===== config.mk =====
export PLATFORM = asap7
export DESIGN_NAME = multiplier_fp_uc
export DESIGN_NICKNAME = d
export VERILOG_FILES = /design/src/rtl/fp_mul_pkg.sv /design/src/rtl/wait_counter.sv /design/src/rtl/multiplier_fp_uc.sv
export SDC_FILE = /design/constraint.sdc
export NUM_CORES = 1
export LEC_CHECK = 0
export ABC_AREA = 1
export ABC_CLOCK_PERIOD_IN_PS = 266
export BUFFER_PORTS_ARGS = -buffer_cell BUFx2_ASAP7_75t_R
export CAP_MARGIN = 20
export CORE_UTILIZATION = 56
export CORNER = BC
export DETAILED_ROUTE_END_ITERATION = 10
export PLACE_DENSITY = 0.78
export RECOVER_POWER = 25
export SETUP_SLACK_MARGIN = 5.0
export SLEW_MARGIN = 20
export SYNTH_ARGS = -nofsm -noshare
export SYNTH_HDL_FRONTEND = slang
export SYNTH_SLANG_ARGS = --single-unit

===== constraint.sdc =====
# times in ps, capacitances in fF
create_clock -name clk -period 266 [get_ports clk]
set_clock_uncertainty 15 [all_clocks]
set_input_delay 13.3 -clock clk [delete_from_list [all_inputs] [get_ports clk]]
set_output_delay 13.3 -clock clk [all_outputs]
set_load 1 [all_outputs]

===== src/rtl/fp_mul_pkg.sv =====
// Shared types and select encodings for the FP multiplier control unit.
package fp_mul_pkg;

  // Control sequence states, binary encoded.
  typedef enum logic [2:0] {
    StIdle      = 3'd0,
    StExpAdd    = 3'd1,
    StDenormAdj = 3'd2,
    StExpBias   = 3'd3,
    StWaitMul   = 3'd4,
    StRound     = 3'd5,
    StWrite     = 3'd6,
    StDone      = 3'd7
  } state_e;

  // Exponent adder operand A select.
  localparam logic SEL_A_EXP = 1'b0;
  localparam logic SEL_A_REG = 1'b1;

  // Exponent adder operand B select.
  localparam logic [1:0] SEL_B_EXP   = 2'd0;
  localparam logic [1:0] SEL_B_BIAS  = 2'd1;
  localparam logic [1:0] SEL_B_CARRY = 2'd2;
  localparam logic [1:0] SEL_B_ONE   = 2'd3;

  // Exponent adder operation.
  localparam logic [1:0] OP_ADD = 2'd0;
  localparam logic [1:0] OP_SUB = 2'd1;

endpackage


===== src/rtl/wait_counter.sv =====
// Saturating cycle counter bounding the wait for the mantissa multiplier.
module wait_counter #(
  parameter int unsigned MaxCount = 64
) (
  input  logic clk,
  input  logic rst_n,
  input  logic clr,
  input  logic en,
  output logic expired
);

  localparam int unsigned CntW = $clog2(MaxCount + 1);
  localparam logic [CntW-1:0] CntMax  = CntW'(MaxCount);
  localparam logic [CntW-1:0] CntLast = CntW'(MaxCount - 1);

  logic [CntW-1:0] count_q, count_d;

  // Clear wins over enable; hold at CntMax instead of wrapping.
  always_comb begin
    count_d = count_q;
    if (clr) begin
      count_d = '0;
    end else if (en && (count_q != CntMax)) begin
      count_d = count_q + 1'b1;
    end
  end

  // Counter register.
  always_ff @(posedge clk or negedge rst_n) begin
    if (!rst_n) begin
      count_q <= '0;
    end else begin
      count_q <= count_d;
    end
  end

  // Expires on the cycle whose increment would reach MaxCount, giving MaxCount wait cycles.
  always_comb begin
    expired = en && (count_q >= CntLast);
  end

endmodule


===== src/rtl/multiplier_fp_uc.sv =====
// Control unit for the FP multiplier datapath: sequences the shared exponent adder,
// launches the Karatsuba mantissa multiply and strobes the result/flag registers.
module multiplier_fp_uc
  import fp_mul_pkg::*;
#(
  parameter int unsigned MulTimeout = 64
) (
  input  logic       clk,
  input  logic       rst_n,
  input  logic       start,
  input  logic       flush,
  input  logic       denorm_in,
  input  logic       mul_done,
  output logic       start_op,
  output logic       sel_a_operand,
  output logic [1:0] sel_b_operand,
  output logic [1:0] sel_operation,
  output logic       load_exp_result,
  output logic       load_underflow,
  output logic       load_overflow,
  output logic       load_inexact,
  output logic       load_result,
  output logic       busy,
  output logic       valid_o,
  output logic       timeout
);

  state_e state_q, state_d;
  logic   timeout_q, timeout_d;
  logic   cnt_clr, cnt_en, cnt_expired;

  // Counter restarts on the way into WAIT_MUL and only advances while still waiting.
  always_comb begin
    cnt_clr = (state_q == StExpBias);
    cnt_en  = (state_q == StWaitMul) && !mul_done;
  end

  wait_counter #(
    .MaxCount (MulTimeout)
  ) u_wait_counter (
    .clk     (clk),
    .rst_n   (rst_n),
    .clr     (cnt_clr),
    .en      (cnt_en),
    .expired (cnt_expired)
  );

  // Next-state and sticky timeout; flush overrides every other transition.
  always_comb begin
    state_d   = state_q;
    timeout_d = timeout_q;
    unique case (state_q)
      StIdle: begin
        if (start && !flush) begin
          state_d   = StExpAdd;
          timeout_d = 1'b0;
        end
      end
      StExpAdd:    state_d = denorm_in ? StDenormAdj : StExpBias;
      StDenormAdj: state_d = StExpBias;
      StExpBias:   state_d = StWaitMul;
      StWaitMul: begin
        if (mul_done) begin
          state_d = StRound;
        end else if (cnt_expired) begin
          state_d   = StIdle;
          timeout_d = 1'b1;
        end
      end
      StRound:     state_d = StWrite;
      StWrite:     state_d = StDone;
      StDone:      state_d = StIdle;
      default:     state_d = StIdle;
    endcase
    if (flush && (state_q != StIdle)) begin
      state_d   = StIdle;
      timeout_d = timeout_q;
    end
  end

  // State and timeout flag registers.
  always_ff @(posedge clk or negedge rst_n) begin
    if (!rst_n) begin
      state_q   <= StIdle;
      timeout_q <= 1'b0;
    end else begin
      state_q   <= state_d;
      timeout_q <= timeout_d;
    end
  end

  // Moore output decode; anything not driven in a state stays 0.
  always_comb begin
    start_op        = 1'b0;
    sel_a_operand   = SEL_A_EXP;
    sel_b_operand   = SEL_B_EXP;
    sel_operation   = OP_ADD;
    load_exp_result = 1'b0;
    load_underflow  = 1'b0;
    load_overflow   = 1'b0;
    load_inexact    = 1'b0;
    load_result     = 1'b0;
    valid_o         = 1'b0;
    busy            = (state_q != StIdle);
    timeout         = timeout_q;
    unique case (state_q)
      StIdle: ;
      StExpAdd: begin
        start_op        = 1'b1;
        load_exp_result = 1'b1;
        load_underflow  = 1'b1;
      end
      StDenormAdj: begin
        sel_a_operand   = SEL_A_REG;
        sel_b_operand   = SEL_B_ONE;
        load_exp_result = 1'b1;
      end
      StExpBias: begin
        sel_a_operand   = SEL_A_REG;
        sel_b_operand   = SEL_B_BIAS;
        sel_operation   = OP_SUB;
        load_exp_result = 1'b1;
        load_overflow   = 1'b1;
      end
      StWaitMul: begin
        sel_a_operand = SEL_A_REG;
      end
      StRound: begin
        // Exponent register is not loaded here so the rounding carry is added only once.
        sel_a_operand = SEL_A_REG;
        sel_b_operand = SEL_B_CARRY;
        load_overflow = 1'b1;
        load_inexact  = 1'b1;
      end
      StWrite: begin
        sel_a_operand = SEL_A_REG;
        sel_b_operand = SEL_B_CARRY;
        load_result   = 1'b1;
      end
      StDone: begin
        valid_o = 1'b1;
      end
      default: ;
    endcase
  end

endmodule


==> results of run 1 <==
-- timing repair --
item,CTS,global route
hold buffers,7,0
setup buffers,0,0
hold endpoints to repair,14,0
endpoints found under the setup margin,0,0
-- through the flow --
step                      hold WS [ps]  std cells
final                             2.53        184
after global routing              3.76        184
after CTS                         2.58        184
after detailed placement          3.13        173
after global placement            3.11        173
after floorplan                  -18.6        128
-- flip-flops by register name, indices dropped and copies added, names as in the netlist --
name / count
u_wait_counter.count_q: 7
state_q: 3
timeout: 1
-- worst register-to-register path: cells and delay by family (launching register included) --
kind | cells | stage delay [ps]
flops | 1 | 64
buf+inv | 2 | 36
compound gates | 2 | 43
simple gates | 3 | 52
-- logic make-up after synthesis --
group,synth area share [%]
flip-flops,28.6
AO/OA/AOI/OAI,22.0
other,0.600
buffers and inverters,12.2
AND/OR/NAND/NOR,35.5
XOR/XNOR,1.10
-- layout by cell type, fill, tap and decap left out, drive strengths merged --
cell,instances
AND4,1
OAI22,2
INV,18
OR2,1
AND2,6
NAND3,6
OR4,1
AND3,4
NOR2,14
XOR2,1
TIEHI,11
AO21,7
DFFASRHQN,11
BUF,29
OAI21,15
OA21,2
NOR3,3
AOI21,3
NAND2,12
TIELO,1
-- metal layers --
layer	vias to the layer above	share of wire, %	track usage (%)	wire length (um)
M3	43	48	12.0	114
M7	-	0	0	0
M2	551	39	14.9	92
M6	0	0	0	0
M5	0	5.5	1.19	13
M1	420	-	-	-
M4	16	6.8	2.75	16
-- final cells by class --
cell class | count | area share (%)
Clock buffer | 4 | 1.68
Inverter | 18 | 5.46
Multi-Input combinational cell | 78 | 49.2
Sequential cell | 11 | 24.0
Tap cell | 36 | 6.05
Tie cell | 12 | 3.03
Timing Repair Buffer | 25 | 10.5
-- worst max-delay path by stage --
stage,start,to,cells past startpoint
floorplan,u_wait_counter.count_q[2]$_DFFE_PN0P_,u_wait_counter.count_q[3]$_DFFE_PN0P_,7
global placement,state_q[2]$_DFFE_PN0P_,u_wait_counter.count_q[6]$_DFFE_PN0P_,7
detailed placement,state_q[2]$_DFFE_PN0P_,u_wait_counter.count_q[6]$_DFFE_PN0P_,7
CTS,state_q[2]$_DFFE_PN0P_,u_wait_counter.count_q[6]$_DFFE_PN0P_,7
global route,state_q[2]$_DFFE_PN0P_,u_wait_counter.count_q[6]$_DFFE_PN0P_,7
finish,state_q[2]$_DFFE_PN0P_,u_wait_counter.count_q[6]$_DFFE_PN0P_,7
-- power breakdown --
part | switching [mW] | internal (mW) | total [mW]
logic | 0.133 | 0.107 | 0.240
registers | 0.0433 | 0.0822 | 0.125
clock network | 0.0198 | 0.0199 | 0.0397
==> results.md, run 1 <==
* Drt pass-1 iters at 2
* Mapped Area at 14.6 sq um
* Asr flop ratio synth at 100%
* Ratio of cells with drive above 1 in the final layout at 32.4%
* Reg2reg setup slack at 44 ps
* CTS resizes at 0
* FF/Latch Area at 4.17 sq um
* Crit Reg-Reg Endpoint: u_wait_counter.count_q[6]$_DFFE_PN0P_
* Design Area, Final at 17.4 sq um
* Syn Area/Cell at 0.124 sq um
* Area fraction of the dominant cell type after synthesis at 28.6%
* Total Wirelength at 237 um
* ANT cells at 0
* CTS root buffer: BUFx2
* Max FO, Critical Path at 11
* Drt wl/cell at 1.29 um
* Crit path required time at 267 ps
* Clk slew on worst S/H paths at 16 ps
* First-pass GRT wire length at 413 um
* Post-DP HPWL at 199 um
* Via Count at 1030
* CP bufs+invs at 2
* Port bufs at 18
* Nature of the critical path endpoint: flop
* Final Hold Fails at 0
* Worst setup SP type: flop
* Synth-to-layout area growth at 19.0%
* Setup-failing EPs final at 0
* Sequential share of the synthesized area at 28.6%
* Setup_tns at 0 ps
* Die height at 7.10 um
* GP Congestion at 0.487
* Maxcap violations at 0
* Starting Density at 59.1%
* Outcome: complete, no violations
* Reg2reg start: state_q[2]$_DFFE_PN0P_
* Multi-input logic area at 8.54 sq um
* Count leader, synth: OAI21x1
* Cell taking the most area after synthesis: DFFASRHQNx1
* Overall Global Routing Usage at 6.29%
* Post-route minimum period at 222 ps
* ANT nets after route at 0
* Cells after synthesis at 118
* Pwr/cell area at 23400 nW/um^2
* Register bit total from synthesis at 11
* R2R cell count at 7
* Crit-path cells: INVx4 > NAND2x2 > NOR2x2 > OAI21x1 > NAND2x2 > INVx4 > OAI21x1
* Period utilization at 83.4%
* Fillcell total at 144
* Core area at 24.7 sq um
* Chip width at 7.10 um
* Peak VDD IR at 8.63 mV
* Crit path arrival time at 223 ps
* Global route overflow at 0
* Top cells by area, synth: DFFASRHQNx1 29%, OAI21x1 12%, NOR2x1 7.8%, NAND3x1 6.6%, NAND2x1 5.4%
* H-tree levels at 1
* DP Area at 16.5 sq um
* Syn. warnings at 1
* RSZ-0062 raised after global routing: false
* Total power at 0.405 mW
* Num rows at 18
* Top Ports at 20
* Clock Sinks at 11
* Crit path kind: reg2reg
* Synth unique cells at 29
* Class of the worst hold path: in2async
* Most frequent cells after synthesis: 15 x OAI21x1, 13 x INVx1, 13 x NOR2x1
* Vias in the first global route at 974
* Crit path largest cell delay at 64 ps
* CTS Buffer Depth at 2
* Die area at 50.4 sq um
* Total CTS buffers at 3
* Clock latency on the worst-skew pair at 29 ps
* Final net count at 155
* Final Util at 70.3%
* Routed vias/inst at 5.60
* Worst-margin pin slew at 77.4 ps
* Detailed router's first-iteration violation count at 36
* Crit path max-delay family: flip-flops
* Slew margin rel. at 75.8%
* Setup WS pre-CTS at 47.3 ps
* Max Clock Freq at 4.51 GHz
* Pins Over Slew Limit at 0
* Final worst slack at 44.2 ps
* Residual DRC at 0
* Pin count of the biggest net entering global routing at 12
* CP max stage cell: DFFASRHQNx1
* TritonCTS clock tree: done
* Most used DFF post-synth: DFFASRHQNx1
* Leakage Power at 8.83 nW
Note: power is estimated with default switching activity, not from simulation.
==> inputs of run 2 (changes only) <==
Settings changed: ABC_CLOCK_PERIOD_IN_PS 266 to 220.
Clock period 266 ps to 220 ps, I/O delays scaled along.
==> results.md, run 2 (same netlist as run 1, synthesis figures left out) <==
* Max FFs per register at 7
* Crit Reg-Reg Endpoint: u_wait_counter.count_q[5]$_DFFE_PN0P_
* Maxcap violations at 0
* Setup-failing EPs final at 0
* Vias in the first global route at 1069
* Fillcell total at 139
* Period utilization at 94.3%
* Crit path arrival time at 210 ps
* RSZ-0062 raised after global routing: false
* First-pass GRT wire length at 438 um
* Core area at 24.7 sq um
* Worst setup SP type: flop
* Post-route minimum period at 207 ps
* Design Area, Final at 17.8 sq um
* Pwr/cell area at 28200 nW/um^2
* DP Area at 16.9 sq um
* Residual DRC at 0
* Starting Density at 59.1%
* Final worst slack at 12.5 ps
* TritonCTS clock tree: done
* Clock latency on the worst-skew pair at 30 ps
* Drt wl/cell at 1.32 um
* Max FO, Critical Path at 8
* Drt pass-1 iters at 3
* Chip width at 7.10 um
* Crit path kind: reg2reg
* Worst Setup EP: u_wait_counter.count_q[5]$_DFFE_PN0P_
* CTS Buffer Depth at 2
* Setup WS pre-CTS at 16.9 ps
* Reg2reg setup slack at 13 ps
* Commonest non-fill, non-tap cells in the layout: 31 x BUFx2, 15 x OAI21x1, 13 x INVx1, 13 x NOR2x1
* ANT cells at 0
* Clock Sinks at 11
* Worst-margin pin slew at 75.7 ps
* Max Clock Freq at 4.82 GHz
* Crit path launch: state_q[1]$_DFFE_PN0P_
* Total Wirelength at 250 um
* Clk slew on worst S/H paths at 16 ps
* ANT nets after route at 0
* R2R cell count at 6
* Total CTS buffers at 3
* Pin count of the biggest net entering global routing at 12
* Ratio of cells with drive above 1 in the final layout at 35.1%
* Routed vias/inst at 5.63
* Post-CTS setup buffer count at 0
* CTS resizes at 0
* Outcome: complete, no violations
* Die height at 7.10 um
* Num rows at 18
* GP Congestion at 0.489
* Final net count at 161
* Die area at 50.4 sq um
* Biggest register: u_wait_counter.count_q
* Detailed router's first-iteration violation count at 20
* Hold_buf cts at 9
* Commonest non-fill, non-tap cell in the layout: BUFx2
* Top Ports at 20
* Final Hold Fails at 0
* Crit path required time at 222 ps
* Reg2reg start: state_q[1]$_DFFE_PN0P_
* Nature of the critical path endpoint: flop
* Post-DP HPWL at 197 um
* Slew margin rel. at 76.3%
* Port bufs at 18
* Overall Global Routing Usage at 6.85%
* Final Util at 72.3%
* Synth-to-layout area growth at 22.4%
* Global route overflow at 0
* Peak VDD IR at 9.59 mV
* H-tree levels at 1
* CTS root buffer: BUFx2
* Via Count at 1069
* Class of the worst hold path: in2reg
* Hold Worst Slack at 3.65 ps
* Setup_tns at 0 ps
* Leakage Power at 9.36 nW
* Pins Over Slew Limit at 0
==> run 2: cell types whose count changed in the layout (fill, tap and decap cells not counted), sizes merged <==
cell  delta
BUF      +6
==> run 2: per-layer routing <==
metal  routed length (um)  GRT usage, %  up-vias
M1                      -             -      432
M2                     93          16.1      563
M3                    124          13.2       54
M4                     23          1.92       20
M5                      9          2.30        0
M6                      0             0        0
M7                      0             0        -
==> run 2: how the worst min path moves through the flow <==
stage / from / endpoint / slack, ps / depth (start not counted)
global placement: rst_n / u_wait_counter.count_q[4]$_DFFE_PN0P_ / 0.8 / 1
detailed placement: rst_n / u_wait_counter.count_q[4]$_DFFE_PN0P_ / 0.5 / 1
global route: mul_done / timeout$_DFFE_PN0P_ / 4 / 6
floorplan: rst_n / state_q[0]$_DFFE_PN0P_ / -21 / 0
finish: start / timeout$_DFFE_PN0P_ / 4 / 6
CTS: start / timeout$_DFFE_PN0P_ / 4 / 6
==> run 2: layout make-up <==
class                   count  area, sq um  share of cell area [%]
clock buffers               4        0.292                    1.63
inverters                  18        0.948                    5.31
multi-input cells          78         8.54                    47.9
flip-flops and latches     11         4.17                    23.4
well taps                  36         1.05                    5.88
tie cells                  12        0.525                    2.94
repair buffers             31         2.32                    13.0
==> run 2: power breakdown <==
group / internal (mW) / switching, mW
logic: 0.140 / 0.174
clock network: 0.0241 / 0.0272
registers: 0.0992 / 0.0403
total: 0.263 / 0.241
==> run 2: critical path: stages (launching register included) <==
cell,delay [ps]
DFFASRHQNx1,64
NAND2x2,19
NOR2x2,12
OAI21x1,31
NAND2x2,28
INVx4,11
OAI21x1,11
==> run 2: per-stage QoR <==
stage	cells	power, mW
after global placement	177	0.446
after global routing	190	0.525
after CTS	190	0.507
final	190	0.504
after floorplan	128	0.402
after detailed placement	177	0.447
==> inputs of run 3 (changes only) <==
Settings changed: ABC_AREA 1 to default, CORE_UTILIZATION 56 to 52, PLACE_DENSITY 0.78 to 0.76.
==> results.md, run 3 <==
* GP Congestion at 0.495
* Global route overflow at 0
* Drt pass-1 iters at 2
* Clk network pwr share at 22.5%
* Core area at 19.1 sq um
* WHS Endpoint: u_wait_counter.count_q[1]$_DFFE_PN0P_
* Crit path required time at 194 ps
* Reg2reg start: state_q[1]$_DFFE_PN0P_
* Routed vias/inst at 5.66
* Asr flop ratio synth at 100%
* CTS Buffer Depth at 2
* H-tree levels at 1
* Setup_tns at 0 ps
* CTS root buffer: BUFx2
* Internal power at 0.136 mW
* Port bufs at 18
* Sw Share at 38.0%
* Syn. warnings at 1
* First-pass GRT wire length at 336 um
* Reg2reg setup slack at 18 ps
* Synth-to-layout area growth at 33.4%
* Commonest non-fill, non-tap cells in the layout: 31 x BUFx2, 11 x DFFASRHQNx1, 11 x TIEHIx1
* Detailed router's first-iteration violation count at 7
* Pin count of the biggest net entering global routing at 12
* Most frequent cells after synthesis: 11 x DFFASRHQNx1, 9 x INVx1, 8 x AND3x1
* Max FFs per register at 7
* Max FO, Critical Path at 9
* Crit path kind: reg2out
* Period utilization at 92.8%
* TritonCTS clock tree: done
* Vias in the first global route at 786
* Synth unique cells at 28
* Num rows at 16
* P_sw at 0.0832 mW
* Hold Worst Slack at 3.27 ps
* Pins Over Slew Limit at 0
* Clock latency on the worst-skew pair at 30 ps
* Residual DRC at 0
* Sequential share of the synthesized area at 39.5%
* Post-DP HPWL at 153 um
* Max Clock Freq at 4.90 GHz
* Top cells by area, synth: DFFASRHQNx1 40%, AND3x1 6.6%, OA21x2 4.8%, OR4x1 3.9%, INVx1 3.7%
* ANT nets after route at 0
* Final Hold Fails at 0
* Syn Area/Cell at 0.130 sq um
* Worst hold stages at 4
* Ratio of cells with drive above 1 in the final layout at 47.5%
* Register bit total from synthesis at 11
* Clock Sinks at 11
* Chip width at 6.51 um
* Cells after synthesis at 81
* Nature of the critical path endpoint: primary output
* Setup WS pre-CTS at 23.0 ps
* Slew margin rel. at 80.5%
* Die area at 42.3 sq um
* Post-route minimum period at 204 ps
* Peak VDD IR at 4.23 mV
* DP Area at 13.0 sq um
* Mapped Area at 10.6 sq um
* Clk slew on worst S/H paths at 15 ps
* Top Ports at 20
* Drt wl/cell at 1.36 um
* RSZ-0062 raised after global routing: false
* Min-Delay Startpoint: mul_done
* Crit Reg-Reg Endpoint: u_wait_counter.count_q[4]$_DFFE_PN0P_
* Starting Density at 55.2%
* Maxcap violations at 0
* Die height at 6.51 um
* Outcome: complete, no violations
* Leakage Power at 7.43 nW
* Setup-failing EPs final at 0
* Final net count at 127
* Total Wirelength at 206 um
* Overall Global Routing Usage at 6.33%
* Design Area, Final at 14.1 sq um
* Commonest non-fill, non-tap cell in the layout: BUFx2
* Part of the power in registers at 31.2%
* Total CTS buffers at 3
* Worst setup SP type: flop
* Area fraction of the dominant cell type after synthesis at 39.5%
* Pwr/cell area at 15600 nW/um^2
* Via Count at 860
* ANT cells at 0
* Worst-margin pin slew at 62.4 ps
* Final worst slack at 15.8 ps
* Count leader, synth: DFFASRHQNx1
* Crit path arrival time at 178 ps
* R2R cell count at 4
* Cell taking the most area after synthesis: DFFASRHQNx1
* Biggest register: u_wait_counter.count_q
* Comb power frac at 46.3%
* Most used DFF post-synth: DFFASRHQNx1
* Class of the worst hold path: in2reg
run 3: how the worst max path moves through the flow:
stage | start | endpoint
5_1_grt | state_q[1]$_DFFE_PN0P_ | load_overflow
4_1_cts | state_q[0]$_DFFE_PN0P_ | load_overflow
3_3_place_gp | state_q[1]$_DFFE_PN0P_ | u_wait_counter.count_q[4]$_DFFE_PN0P_
6_report | state_q[0]$_DFFE_PN0P_ | load_overflow
2_1_floorplan | u_wait_counter.count_q[0]$_DFFE_PN0P_ | u_wait_counter.count_q[4]$_DFFE_PN0P_
3_5_place_dp | state_q[1]$_DFFE_PN0P_ | u_wait_counter.count_q[4]$_DFFE_PN0P_
run 3: area by class of cell:
class,instances,area (sq um)
Clock buffer,4,0.292
Fill cell,105,5.04
Inverter,9,0.394
Multi-Input combinational cell,53,5.45
Sequential cell,11,4.17
Tap cell,32,0.933
Tie cell,12,0.525
Timing Repair Buffer,31,2.32
run 3: stage by stage:
stage / cells / util [%] / total power [mW]
after floorplan: 91 / - / 0.139
after global placement: 138 / 68.1 / 0.165
after detailed placement: 138 / 68.1 / 0.166
after CTS: 152 / 73.6 / 0.221
after global routing: 152 / 73.6 / 0.228
final: 152 / 73.6 / 0.219
run 3: cell families after synthesis:
family / share of synthesized area (%)
other cells: 0.829
flops: 39.5
compound gates: 16.6
buf+inv: 8.15
xor+xnor: 3.04
simple gates: 31.9
run 3: worst max-delay path: stages (launching register included):
cell,delay [ps]
DFFASRHQNx1,50
BUFx3,24
OR3x2,34
INVx1,12
OR2x2,15
BUFx2,12
run 3: power groups by stage:
stage	registers [mW]	clock network [mW]	logic [mW]
finish	0.0684	0.0494	0.101
global route	0.0690	0.0528	0.106
CTS	0.0684	0.0507	0.101
detailed placement	0.0708	0	0.0957
global placement	0.0707	0	0.0942
floorplan	0.0683	0	0.0705
run 3: what timing repair did:
action / CTS / global route
setup endpoints to repair: 1 / 1
endpoints found under the hold margin: 15 / 0
gates resized for setup: 0 / 1
setup buffers: 1 / 0
hold buffers: 9 / 0
run 3: routing by layer:
| metal | wire length, um | vias to the layer above | track usage (%) |
|---|---|---|---|
| M7 | 0 | - | 0 |
| M5 | 9 | 0 | 2.66 |
| M2 | 74 | 446 | 13.8 |
| M3 | 96 | 55 | 11.9 |
| M4 | 26 | 14 | 2.80 |
| M1 | - | 345 | - |
| M6 | 0 | 0 | 0 |
